File: src/rtl/kacc_pkg.sv
// Shared widths and types for the Karatsuba product accumulator.
package kacc_pkg;
  localparam int ACC_W  = 136;
  localparam int PROD_W = 128;
  localparam int CNT_W  = 9;

  typedef struct packed {
    logic             valid;
    logic             last;
    logic [CNT_W-1:0] cnt;
  } tag_t;

  typedef struct packed {
    logic [ACC_W-1:0] sum;
    logic [CNT_W-1:0] cnt;
  } res_t;
endpackage

File: src/rtl/kacc_result_fifo.sv
// Small result FIFO; the head entry is read straight out of the register file.
module kacc_result_fifo
  import kacc_pkg::*;
#(
  parameter int DEPTH = 2
) (
  input  logic clk,
  input  logic rst,
  input  logic push,
  input  logic pop,
  input  res_t din,
  output res_t dout,
  output logic full,
  output logic empty
);
  localparam int PW = (DEPTH > 1) ? $clog2(DEPTH) : 1;
  localparam int CW = $clog2(DEPTH + 1);

  res_t          mem [DEPTH];
  logic [PW-1:0] wptr, rptr;
  logic [CW-1:0] count;
  logic          do_push, do_pop;

  function automatic logic [PW-1:0] nxt(input logic [PW-1:0] p);
    return (p == PW'(DEPTH - 1)) ? '0 : p + 1'b1;
  endfunction

  assign full    = (count == CW'(DEPTH));
  assign empty   = (count == '0);
  assign do_push = push && !full;
  assign do_pop  = pop && !empty;
  assign dout    = mem[rptr];

  always_ff @(posedge clk) begin
    if (rst) begin
      wptr  <= '0;
      rptr  <= '0;
      count <= '0;
      for (int i = 0; i < DEPTH; i++) mem[i] <= '0;
    end else begin
      if (do_push) begin
        mem[wptr] <= din;
        wptr      <= nxt(wptr);
      end
      if (do_pop) rptr <= nxt(rptr);
      case ({do_push, do_pop})
        2'b10:   count <= count + 1'b1;
        2'b01:   count <= count - 1'b1;
        default: ;
      endcase
    end
  end
endmodule

File: src/rtl/kacc_product_accumulator.sv
// Sums multiplier products in groups of TERMS, with credit backpressure on issue.
// Optional KACC_LAST_EN adds issue_last for early group termination.
module kacc_product_accumulator
  import kacc_pkg::*;
#(
  parameter int MUL_LAT   = 8,
  parameter int TERMS     = 4,
  parameter int OUT_DEPTH = 2
) (
  input  logic              clk,
  input  logic              rst,
  input  logic              issue_valid,
`ifdef KACC_LAST_EN
  input  logic              issue_last,
`endif
  output logic              issue_ready,
  input  logic [PROD_W-1:0] prod,
  output logic [ACC_W-1:0]  out_data,
  output logic [CNT_W-1:0]  out_cnt,
  output logic              out_valid,
  input  logic              out_ready
);
  localparam int CRW = $clog2(OUT_DEPTH + 1);

  logic [CNT_W-1:0] iidx;
  logic [CRW-1:0]   credits;
  logic             at_end, accept, closing, pop, push;
  tag_t             tag_in, tag_out;
  tag_t             tag_pipe [MUL_LAT:1];
  logic [ACC_W-1:0] acc, sum;
  logic             first;
  res_t             res_in, res_out;
  logic             fifo_full, fifo_empty;

  assign at_end = (iidx == CNT_W'(TERMS - 1));
  assign accept = issue_valid && issue_ready;

  // Credits are taken when a group closes at issue, so the FIFO slot is
  // reserved MUL_LAT cycles before the sum actually lands.
`ifdef KACC_LAST_EN
  assign issue_ready = !rst && (credits != '0);
  assign closing     = accept && (issue_last || at_end);
`else
  assign issue_ready = !rst && ((credits != '0) || !at_end);
  assign closing     = accept && at_end;
`endif

  assign tag_in  = '{valid: accept, last: closing, cnt: iidx + 1'b1};
  assign tag_out = tag_pipe[MUL_LAT];
  assign sum     = (first ? '0 : acc) + ACC_W'(prod);
  assign push    = tag_out.valid && tag_out.last;
  assign pop     = out_valid && out_ready;
  assign res_in  = '{sum: sum, cnt: tag_out.cnt};

  always_ff @(posedge clk) begin
    if (rst) begin
      iidx    <= '0;
      credits <= CRW'(OUT_DEPTH);
      acc     <= '0;
      first   <= 1'b1;
      for (int i = 1; i <= MUL_LAT; i++) tag_pipe[i] <= '0;
    end else begin
      if (accept) iidx <= closing ? '0 : iidx + 1'b1;
      case ({closing, pop})
        2'b10:   credits <= credits - 1'b1;
        2'b01:   credits <= credits + 1'b1;
        default: ;
      endcase
      tag_pipe[1] <= tag_in;
      for (int i = 2; i <= MUL_LAT; i++) tag_pipe[i] <= tag_pipe[i-1];
      if (tag_out.valid) begin
        acc   <= tag_out.last ? '0 : sum;
        first <= tag_out.last;
      end
    end
  end

  kacc_result_fifo #(.DEPTH(OUT_DEPTH)) u_fifo (
    .clk   (clk),
    .rst   (rst),
    .push  (push),
    .pop   (pop),
    .din   (res_in),
    .dout  (res_out),
    .full  (fifo_full),
    .empty (fifo_empty)
  );

  assign out_valid = !fifo_empty;
  assign out_data  = res_out.sum;
  assign out_cnt   = res_out.cnt;

`ifndef SYNTHESIS
  always @(posedge clk)
    if (!rst) assert (!(push && fifo_full)) else $error("kacc: result push while FIFO full");
`endif
endmodule
File: config.mk
export PLATFORM = ihp-sg13g2
export DESIGN_NAME = kacc_product_accumulator
export DESIGN_NICKNAME = d
export VERILOG_FILES = /design/src/rtl/kacc_pkg.sv /design/src/rtl/kacc_result_fifo.sv /design/src/rtl/kacc_product_accumulator.sv
export SDC_FILE = /design/constraint.sdc
export NUM_CORES = 1
export LEC_CHECK = 0
export BUFFER_PORTS_ARGS = -buffer_cell sg13g2_buf_4
export CAP_MARGIN = 25
export CORE_AREA = 25 25 492 542
export DETAILED_ROUTE_END_ITERATION = 10
export DIE_AREA = 0 0 517 567
export PLACE_DENSITY = 0.51
export REMOVE_ABC_BUFFERS = 1
export SLEW_MARGIN = 30
export SYNTH_ARGS = -nofsm -noshare
export SYNTH_HDL_FRONTEND = slang
export SYNTH_SLANG_ARGS = --single-unit
File: constraint.sdc
create_clock -name clk -period 5.3 [get_ports clk]
set_input_delay 1.06 -clock clk [delete_from_list [all_inputs] [get_ports clk]]
set_output_delay 1.06 -clock clk [all_outputs]
set_load 0.1 [all_outputs]
==> out/qor.yml, run 1 <==
clk_pin_slew_ns: 0.02
hold_buffers: 0
drtIter0Drc: 1918
synth_cells: 5147
insertedDiodeCount: 0
initial_core_util: 0.299
cts.sinks: 531
clock_skew_ns: 0.0213
dieArea_um2: 293000
multiInputGateArea_um2: 38700
cts_tree: "built"
power_switching_uw: 1710
post-cts-setup-buffers: 0
gp_congestion: 0.524
crit_path_max_incr_delay_ns: 0.40
finalCritPeriodShare: 0.828
crit_buf_inv: 7
slew-limit-headroom: 0.643
finalSetupTns_ns: 0
leakagePower_uw: 10.2
dp_slack_ns: 0.667
antenna_found_initial: 2
htreeDepth: 4
gr-max-usage-layer: "Metal2"
p_clk_frac: 0.405
cp_data_required_time_ns: 5.54
rsz0062_at_grt: "no"
grt.metal3_usage: 0.140
hold_class: "reg -> reg"
grtUsagemetal4: 0.000972
synth_seq_cells: 531
drive_gt1_frac: 0.0689
path_delay_family: "compound AO/OA/AOI/OAI gates"
netlist_top_cells_area: "dfrbpq_1 36%, o21ai_1 9.6%, nor2b_1 5.4%, nand2_1 4.9%, xnor2_1 4.9%"
nNetsFinal: 6068
die_h_um: 567
clk_latency_ns: 0.36
peakVddDrop_uv: 6020
worstPathMaxFanout: 8
critPathCaptureType: "register"
taps: 0
grt_start_max_net_pins: 17
cts_max_path_buffers: 3
grt_usage: 0.0796
grt_pass1_vias: 36321
drt_first_pass_iters: 5
synth_top_area_frac: 0.363
ctsResizeCount: 0
seq_area_frac_synth: 0.363
drcViolationCount: 0
fillCellCount: 15895
pwr-share-seq: 0.544
startpoint_type: "register"
grt_pass1_wl_um: 270000
cts_inserted_buffers: 84
powerDensity_nw_per_um2: 123
tightest_slew_ns: 0.895
synth_warnings: 3
arrival_ns: 4.63
num_rows: 136
timing.fmax_ghz: 0.228
syn_to_final_growth_pct: 13.6
synth_area_um2: 71700
status: "finished with violations"
fin_ws_ns: 0.910
seq_area_um2: 26000
swShare: 0.171
yosys.area.top_type: "dfrbpq_1"
metal2_usage: 0.180
wl_per_cell_um: 31.0
crit_type: "reg -> reg"
drtAntennaViolNets: 0
io_pins: 279
critPathSlowestCell: "nor3_1"
hold_viol: 0
routed_wirelength_um: 185000
die_w_um: 517
power_uw: 10000
period_minus_slack_ns: 4.39
power.internal_uw: 8270
drv_fanout: 1
viasPerCell: 6.00
ctsRootBufferMaster: "buf_16"
violations: "max-fanout violations"
yosysUniqueCellTypes: 40
io_buffer_count: 278
max_cap_violations: 0
syn_area_per_cell_um2: 13.9
drv_slew: 0
setup-violations-final: 0
p_comb_frac: 0.051
grt_overflow: 0
place_hpwl_um: 151000
via_count: 35705
reg2reg_slack_ns: 0.91
cp_cell_sequence: "buf_2 > buf_2 > buf_2 > buf_1 > buf_1 > buf_1 > buf_1 > o21ai_1 > o21ai_1 > nand4_1 > nor3_1 > nand3_1 > nand4_1 > a221oi_1 > a21oi_1 > o21ai_1 > nand2b_1 > a21oi_1 > a221oi_1 > o21ai_1 > a21o_1"
core_region_area_um2: 240000
## final cells by class
cell class / count / area share
multi-input combinational: 3871 / 0.475
sequential: 531 / 0.319
tie: 531 / 0.0473
timing repair buffer: 779 / 0.0946
inverter: 138 / 0.00929
clock inverter: 3 / 0.000245
clock buffer: 97 / 0.0540
## path summary, 6_finish.rpt
kind	cells past startpoint	end	from
min reg2reg	1	tag_pipe[0][92]$_SDFF_PP0_	tag_pipe[0][81]$_SDFF_PP0_
max	21	acc[135]$_SDFFE_PP0P_	first$_SDFFE_PP1P_
min	1	tag_pipe[0][92]$_SDFF_PP0_	tag_pipe[0][81]$_SDFF_PP0_
max reg2reg	21	acc[135]$_SDFFE_PP0P_	first$_SDFFE_PP1P_
## power groups by stage
stage	registers [uW]	clock network [uW]	logic [uW]
after CTS	5440	4090	502
after detailed placement	5480	0	500
after global placement	5480	0	497
after global routing	5430	4250	563
after floorplan	5480	0	252
final	5440	4050	507
## sequential cells by signal, summed over array words and instances, names as in the netlist, named ones only
register      count
acc             136
credits           2
first             1
iidx              9
tag_pipe         88
u_fifo.count      2
u_fifo.mem      290
u_fifo.rptr       1
u_fifo.wptr       1
## cell usage in the layout, fill, tap and decap left out, types with 9 or more instances in the layout
master,count
tiehi,531
a22oi_1,256
nand2_1,484
nor2b_1,430
nor2_1,383
nor4_1,29
nand2b_1,88
nand4_1,39
inv_1,138
xor2_1,109
buf_4,280
mux2_1,151
nor2b_2,9
nand3_1,87
a221oi_1,36
a21o_1,72
buf_16,97
xnor2_1,242
or3_1,16
dfrbpq_1,531
or2_1,84
nor3_1,57
a21oi_1,193
and3_1,23
and4_1,25
nand3b_1,115
and2_1,170
buf_1,491
o21ai_1,757
## logic make-up after synthesis
family / share of synthesized area
other cells: 0.000101
compound gates: 0.179
flops: 0.363
mux: 0.0382
buf+inv: 0.0971
xor+xnor: 0.0711
simple gates: 0.251
## synthesized netlist by cell type (all sizes together)
cell / n
and2: 170
nand4: 39
a22oi: 256
nand2b: 89
nor2b: 439
o21ai: 757
xor2: 109
or4: 3
or3: 16
nand3b: 115
nand2: 487
tiehi: 1
mux2: 151
nor4: 32
xnor2: 242
nand3: 87
and4: 25
a221oi: 36
dfrbpq: 531
a21oi: 194
nor2: 385
inv: 138
buf: 606
and3: 23
or2: 85
a21o: 72
nor3: 59
## metrics by stage
| stage | cell area [um^2] | hold slack (ns) | instances | util |
|---|---|---|---|---|
| after global routing | 81400 | 0.218 | 5950 | 0.340 |
| after global placement | 77000 | 0.247 | 5850 | 0.321 |
| after detailed placement | 77000 | 0.248 | 5850 | 0.321 |
| final | 81400 | 0.252 | 5950 | 0.340 |
| after floorplan | 69300 | 0.243 | 5071 | - |
| after CTS | 81400 | 0.222 | 5950 | 0.340 |
## per-layer routing
layer / routed length (um) / vias to the layer above
Metal5: 43 / -
Metal4: 3770 / 10
Metal3: 88900 / 602
Metal2: 91900 / 16380
Metal1: - / 18713
No activity file was read; power rests on OpenSTA's default activity.
==> inputs of run 2 (changes only) <==
Clock period 5.3 ns to 4.5 ns, I/O delays scaled along.
==> out/qor.yml, run 2 (same netlist as run 1, synthesis figures left out) <==
grt_usage: 0.0801
largest_reg_flops: 290
drive_gt1_frac: 0.0710
initial_core_util: 0.299
max_cap_violations: 0
syn_to_final_growth_pct: 13.8
drcViolationCount: 0
cts_inserted_buffers: 84
insertedDiodeCount: 0
num_rows: 136
arrival_ns: 4.27
routed_wirelength_um: 185000
hold_viol: 0
critPathCaptureType: "register"
period_minus_slack_ns: 4.03
grt_overflow: 0
final_common_cell: "o21ai_1"
ctsRootBufferMaster: "buf_16"
ctsResizeCount: 0
post-cts-setup-buffers: 0
htreeDepth: 4
drv_slew: 0
power_uw: 11800
startpoint_type: "register"
leakagePower_uw: 10.2
drtAntennaViolNets: 0
cts.sinks: 531
cts_tree: "built"
drv_fanout: 1
wl_per_cell_um: 31.1
via_count: 35591
stdcell_count: 5959
dieArea_um2: 293000
viasPerCell: 5.97
grt_start_max_net_pins: 17
status: "finished with violations"
grtUsagemetal4: 0.000437
io_buffer_count: 278
place_hpwl_um: 152000
whs_ns: 0.252
tightest_slew_ns: 0.719
hold_class: "reg -> reg"
mostFrequentLayoutCells: "757 x o21ai_1, 531 x dfrbpq_1, 531 x tiehi"
fin_util: 0.340
metal2_usage: 0.183
slew-limit-headroom: 0.713
die_h_um: 567
clk_pin_slew_ns: 0.03
gp_congestion: 0.521
nNetsFinal: 6078
rsz0062_at_grt: "no"
drtIter0Drc: 1884
io_pins: 279
powerDensity_nw_per_um2: 144
drt_first_pass_iters: 4
dp_cells: 5860
timing.fmax_ghz: 0.248
clk_latency_ns: 0.36
die_w_um: 517
clock_skew_ns: 0.0110
antenna_found_initial: 1
setup-violations-final: 0
grt.metal3_usage: 0.140
taps: 0
crit_type: "reg -> reg"
finalCritPeriodShare: 0.896
cts_max_path_buffers: 3
violations: "max-fanout violations"
core_region_area_um2: 240000
regMostFlops: "u_fifo.mem"
hold_buffers: 0
peakVddDrop_uv: 4330
grt_pass1_vias: 36295
cp_data_required_time_ns: 4.73
gr-max-usage-layer: "Metal2"
grt_pass1_wl_um: 271000
reg_top3: "u_fifo.mem (290), acc (136), tag_pipe (88)"
worstPathMaxFanout: 8
## run 2: worst max-delay path: stages (launching register included)
cell and delay [ns]:
dfrbpq_1 0.32, buf_8 0.14, buf_1 0.16, buf_2 0.19, buf_1 0.20, buf_1 0.21
o21ai_1 0.10, o21ai_1 0.13, nand4_1 0.36, nor4_1 0.46, nand3_1 0.16, nand4_1 0.12
a221oi_1 0.25, a21oi_1 0.30, o21ai_1 0.18, nand2b_1 0.11, a21oi_1 0.09, a221oi_1 0.14
o21ai_1 0.13, mux2_1 0.14
## run 2: final cells by class
type	count	area [um^2]
Clock inverter	1	7.26
Sequential cell	531	26000
Timing Repair Buffer	789	7820
Fill cell	15936	158000
Multi-Input combinational cell	3871	38700
Inverter	138	757
Tie cell	531	3850
Clock buffer	98	4420
## run 2: path summary, 6_finish.rpt
check	endpoint	cells past startpoint	slack (ns)	start
max	u_fifo.mem[1][144]$_SDFFCE_PN0P_	19	0.47	first$_SDFFE_PP1P_
min	tag_pipe[0][97]$_SDFF_PP0_	1	0.25	tag_pipe[0][86]$_SDFF_PP0_
max reg2reg	u_fifo.mem[1][144]$_SDFFCE_PN0P_	19	0.47	first$_SDFFE_PP1P_
min reg2reg	tag_pipe[0][97]$_SDFF_PP0_	1	0.25	tag_pipe[0][86]$_SDFF_PP0_
## run 2: through the flow
step                      TNS [ns]  instance area [um^2]  setup WS (ns)
after floorplan           -1184.11                 69300          -3.49
after global placement           0                 77100          0.252
after detailed placement         0                 77100          0.182
after CTS                        0                 81600          0.520
after global routing             0                 81600          0.177
final                            0                 81600          0.469
## run 2: layer usage
metal   routed length, um  part of all wire
Metal5                109           0.00059
Metal3              88600              0.48
Metal2              93200              0.50
Metal4               3410             0.018
## run 2: power by group
| part | switching (uW) | internal [uW] | total, uW |
|---|---|---|---|
| combinational | 384 | 215 | 601 |
| clock | 1610 | 3140 | 4770 |
| sequential | 2.93 | 6400 | 6400 |
| total | 2000 | 9760 | 11800 |
==> inputs of run 3 (changes only) <==
Settings changed: ABC_CLOCK_PERIOD_IN_PS from default to 4500, REMOVE_ABC_BUFFERS 1 to default.
==> out/qor.yml, run 3 (same netlist as run 1, synthesis figures left out) <==
status: "finished with violations"
violations: "max-fanout violations"
peakVddDrop_uv: 7950
stdcell_count: 5961
regMostFlops: "u_fifo.mem"
place_hpwl_um: 145000
fin_ws_ns: 0.585
slew-limit-headroom: 0.653
cts_max_path_buffers: 3
drtIter0Drc: 1663
rsz0062_at_grt: "no"
mostFrequentLayoutCells: "757 x o21ai_1, 531 x dfrbpq_1, 531 x tiehi"
drv_slew: 0
drt_first_pass_iters: 4
critPathCaptureType: "register"
cp-startpoint: "first$_SDFFE_PP1P_"
final_common_cell: "o21ai_1"
reg2reg_slack_ns: 0.58
die_w_um: 517
drcViolationCount: 0
max_cap_violations: 0
rr_startpoint: "first$_SDFFE_PP1P_"
ctsRootBufferMaster: "buf_16"
leakagePower_uw: 10.2
powerDensity_nw_per_um2: 144
r2r_end: "acc[135]$_SDFFE_PP0P_"
fillCellCount: 16024
clk_latency_ns: 0.37
htreeDepth: 4
wl_per_cell_um: 29.8
hold_class: "reg -> reg"
grt_overflow: 0
drive_gt1_frac: 0.0705
hold_buffers: 0
whs_ns: 0.247
grt_pass1_vias: 35878
crit_end: "acc[135]$_SDFFE_PP0P_"
fin_util: 0.340
clock_skew_ns: 0.0248
initial_core_util: 0.299
dp_slack_ns: 0.0199
taps: 0
tightest_slew_ns: 0.870
grt_start_max_net_pins: 17
arrival_ns: 4.17
via_count: 35170
io_pins: 279
setup-violations-final: 0
cts_inserted_buffers: 84
period_minus_slack_ns: 3.92
drv_fanout: 2
grt_usage: 0.0772
nNetsFinal: 6079
syn_to_final_growth_pct: 13.8
crit_type: "reg -> reg"
hold_viol: 0
viasPerCell: 5.90
clk_pin_slew_ns: 0.03
routed_wirelength_um: 178000
reg_top3: "u_fifo.mem (290), acc (136), tag_pipe (88)"
cts.sinks: 531
io_buffer_count: 278
dp_cells: 5859
worstPathMaxFanout: 8
worstRegToRegCells: 17
dieArea_um2: 293000
startpoint_type: "register"
core_region_area_um2: 240000
cts_tree: "built"
ctsResizeCount: 0
die_h_um: 567
antenna_found_initial: 2
finalSetupTns_ns: 0
drtAntennaViolNets: 0
num_rows: 136
timing.fmax_ghz: 0.255
finalCritPeriodShare: 0.870
cp_data_required_time_ns: 4.75
largest_reg_flops: 290
grt_pass1_wl_um: 263000
gp_congestion: 0.521
## run 3: cell type report
class | instances | area (um^2) | share of cell area
tie cells | 531 | 3850 | 0.0473
diodes | 1 | 5.44 | 0.0000667
clock buffers | 97 | 4400 | 0.0540
clock inverters | 2 | 16.3 | 0.000200
flip-flops and latches | 531 | 26000 | 0.319
repair buffers | 790 | 7810 | 0.0958
multi-input cells | 3871 | 38700 | 0.474
inverters | 138 | 757 | 0.00928
## run 3: power breakdown
group / switching [uW] / internal [uW]
clock: 1610 / 3130
sequential: 2.84 / 6400
combinational: 374 / 216
## run 3: worst min path at each step
stage                               start                          to  slack, ns  cells after the start
5_1_grt        tag_pipe[0][51]$_SDFF_PP0_  tag_pipe[0][62]$_SDFF_PP0_       0.22                      1
3_3_place_gp   tag_pipe[0][23]$_SDFF_PP0_  tag_pipe[0][34]$_SDFF_PP0_       0.25                      1
2_1_floorplan  tag_pipe[0][11]$_SDFF_PP0_  tag_pipe[0][22]$_SDFF_PP0_       0.25                      1
3_5_place_dp   tag_pipe[0][34]$_SDFF_PP0_  tag_pipe[0][45]$_SDFF_PP0_       0.25                      1
6_report       tag_pipe[0][85]$_SDFF_PP0_  tag_pipe[0][96]$_SDFF_PP0_       0.25                      1
4_1_cts        tag_pipe[0][20]$_SDFF_PP0_  tag_pipe[0][31]$_SDFF_PP0_       0.18                      1
## run 3: worst max-delay path, stage by stage, from the launching register on
cell and delay, ns:
dfrbpq_1 0.33, buf_1 0.24, buf_1 0.22, buf_1 0.19, buf_1 0.19, o21ai_1 0.18, a21o_1 0.15, a21o_1 0.13
a221oi_1 0.14, a221oi_1 0.29, a221oi_1 0.62, a21oi_1 0.26, o21ai_1 0.19, nand2b_1 0.14, a21oi_1 0.11, a221oi_1 0.09
o21ai_1 0.17, a21o_1 0.14
## run 3: timing repair
item                       in CTS  in global routing
hold endpoints to repair        0                  0
setup endpoints to repair       0                  8
setup buffers                   0                  2
## run 3: metrics by stage
stage | area (um^2) | power [uW]
after floorplan | 75500 | 6890
after global placement | 77100 | 7040
after detailed placement | 77100 | 7040
after CTS | 81500 | 11800
after global routing | 81500 | 12100
final | 81500 | 11700
## run 3: routing by layer
layer   vias to the layer above  wire length (um)  share of wire  global-route usage
Metal2                    15940             89300           0.50               0.176
Metal4                        6              3440          0.019             0.00101
Metal1                    18750                 -              -                   -
Metal5                        -                51        0.00029                   0
Metal3                      474             85000           0.48               0.135
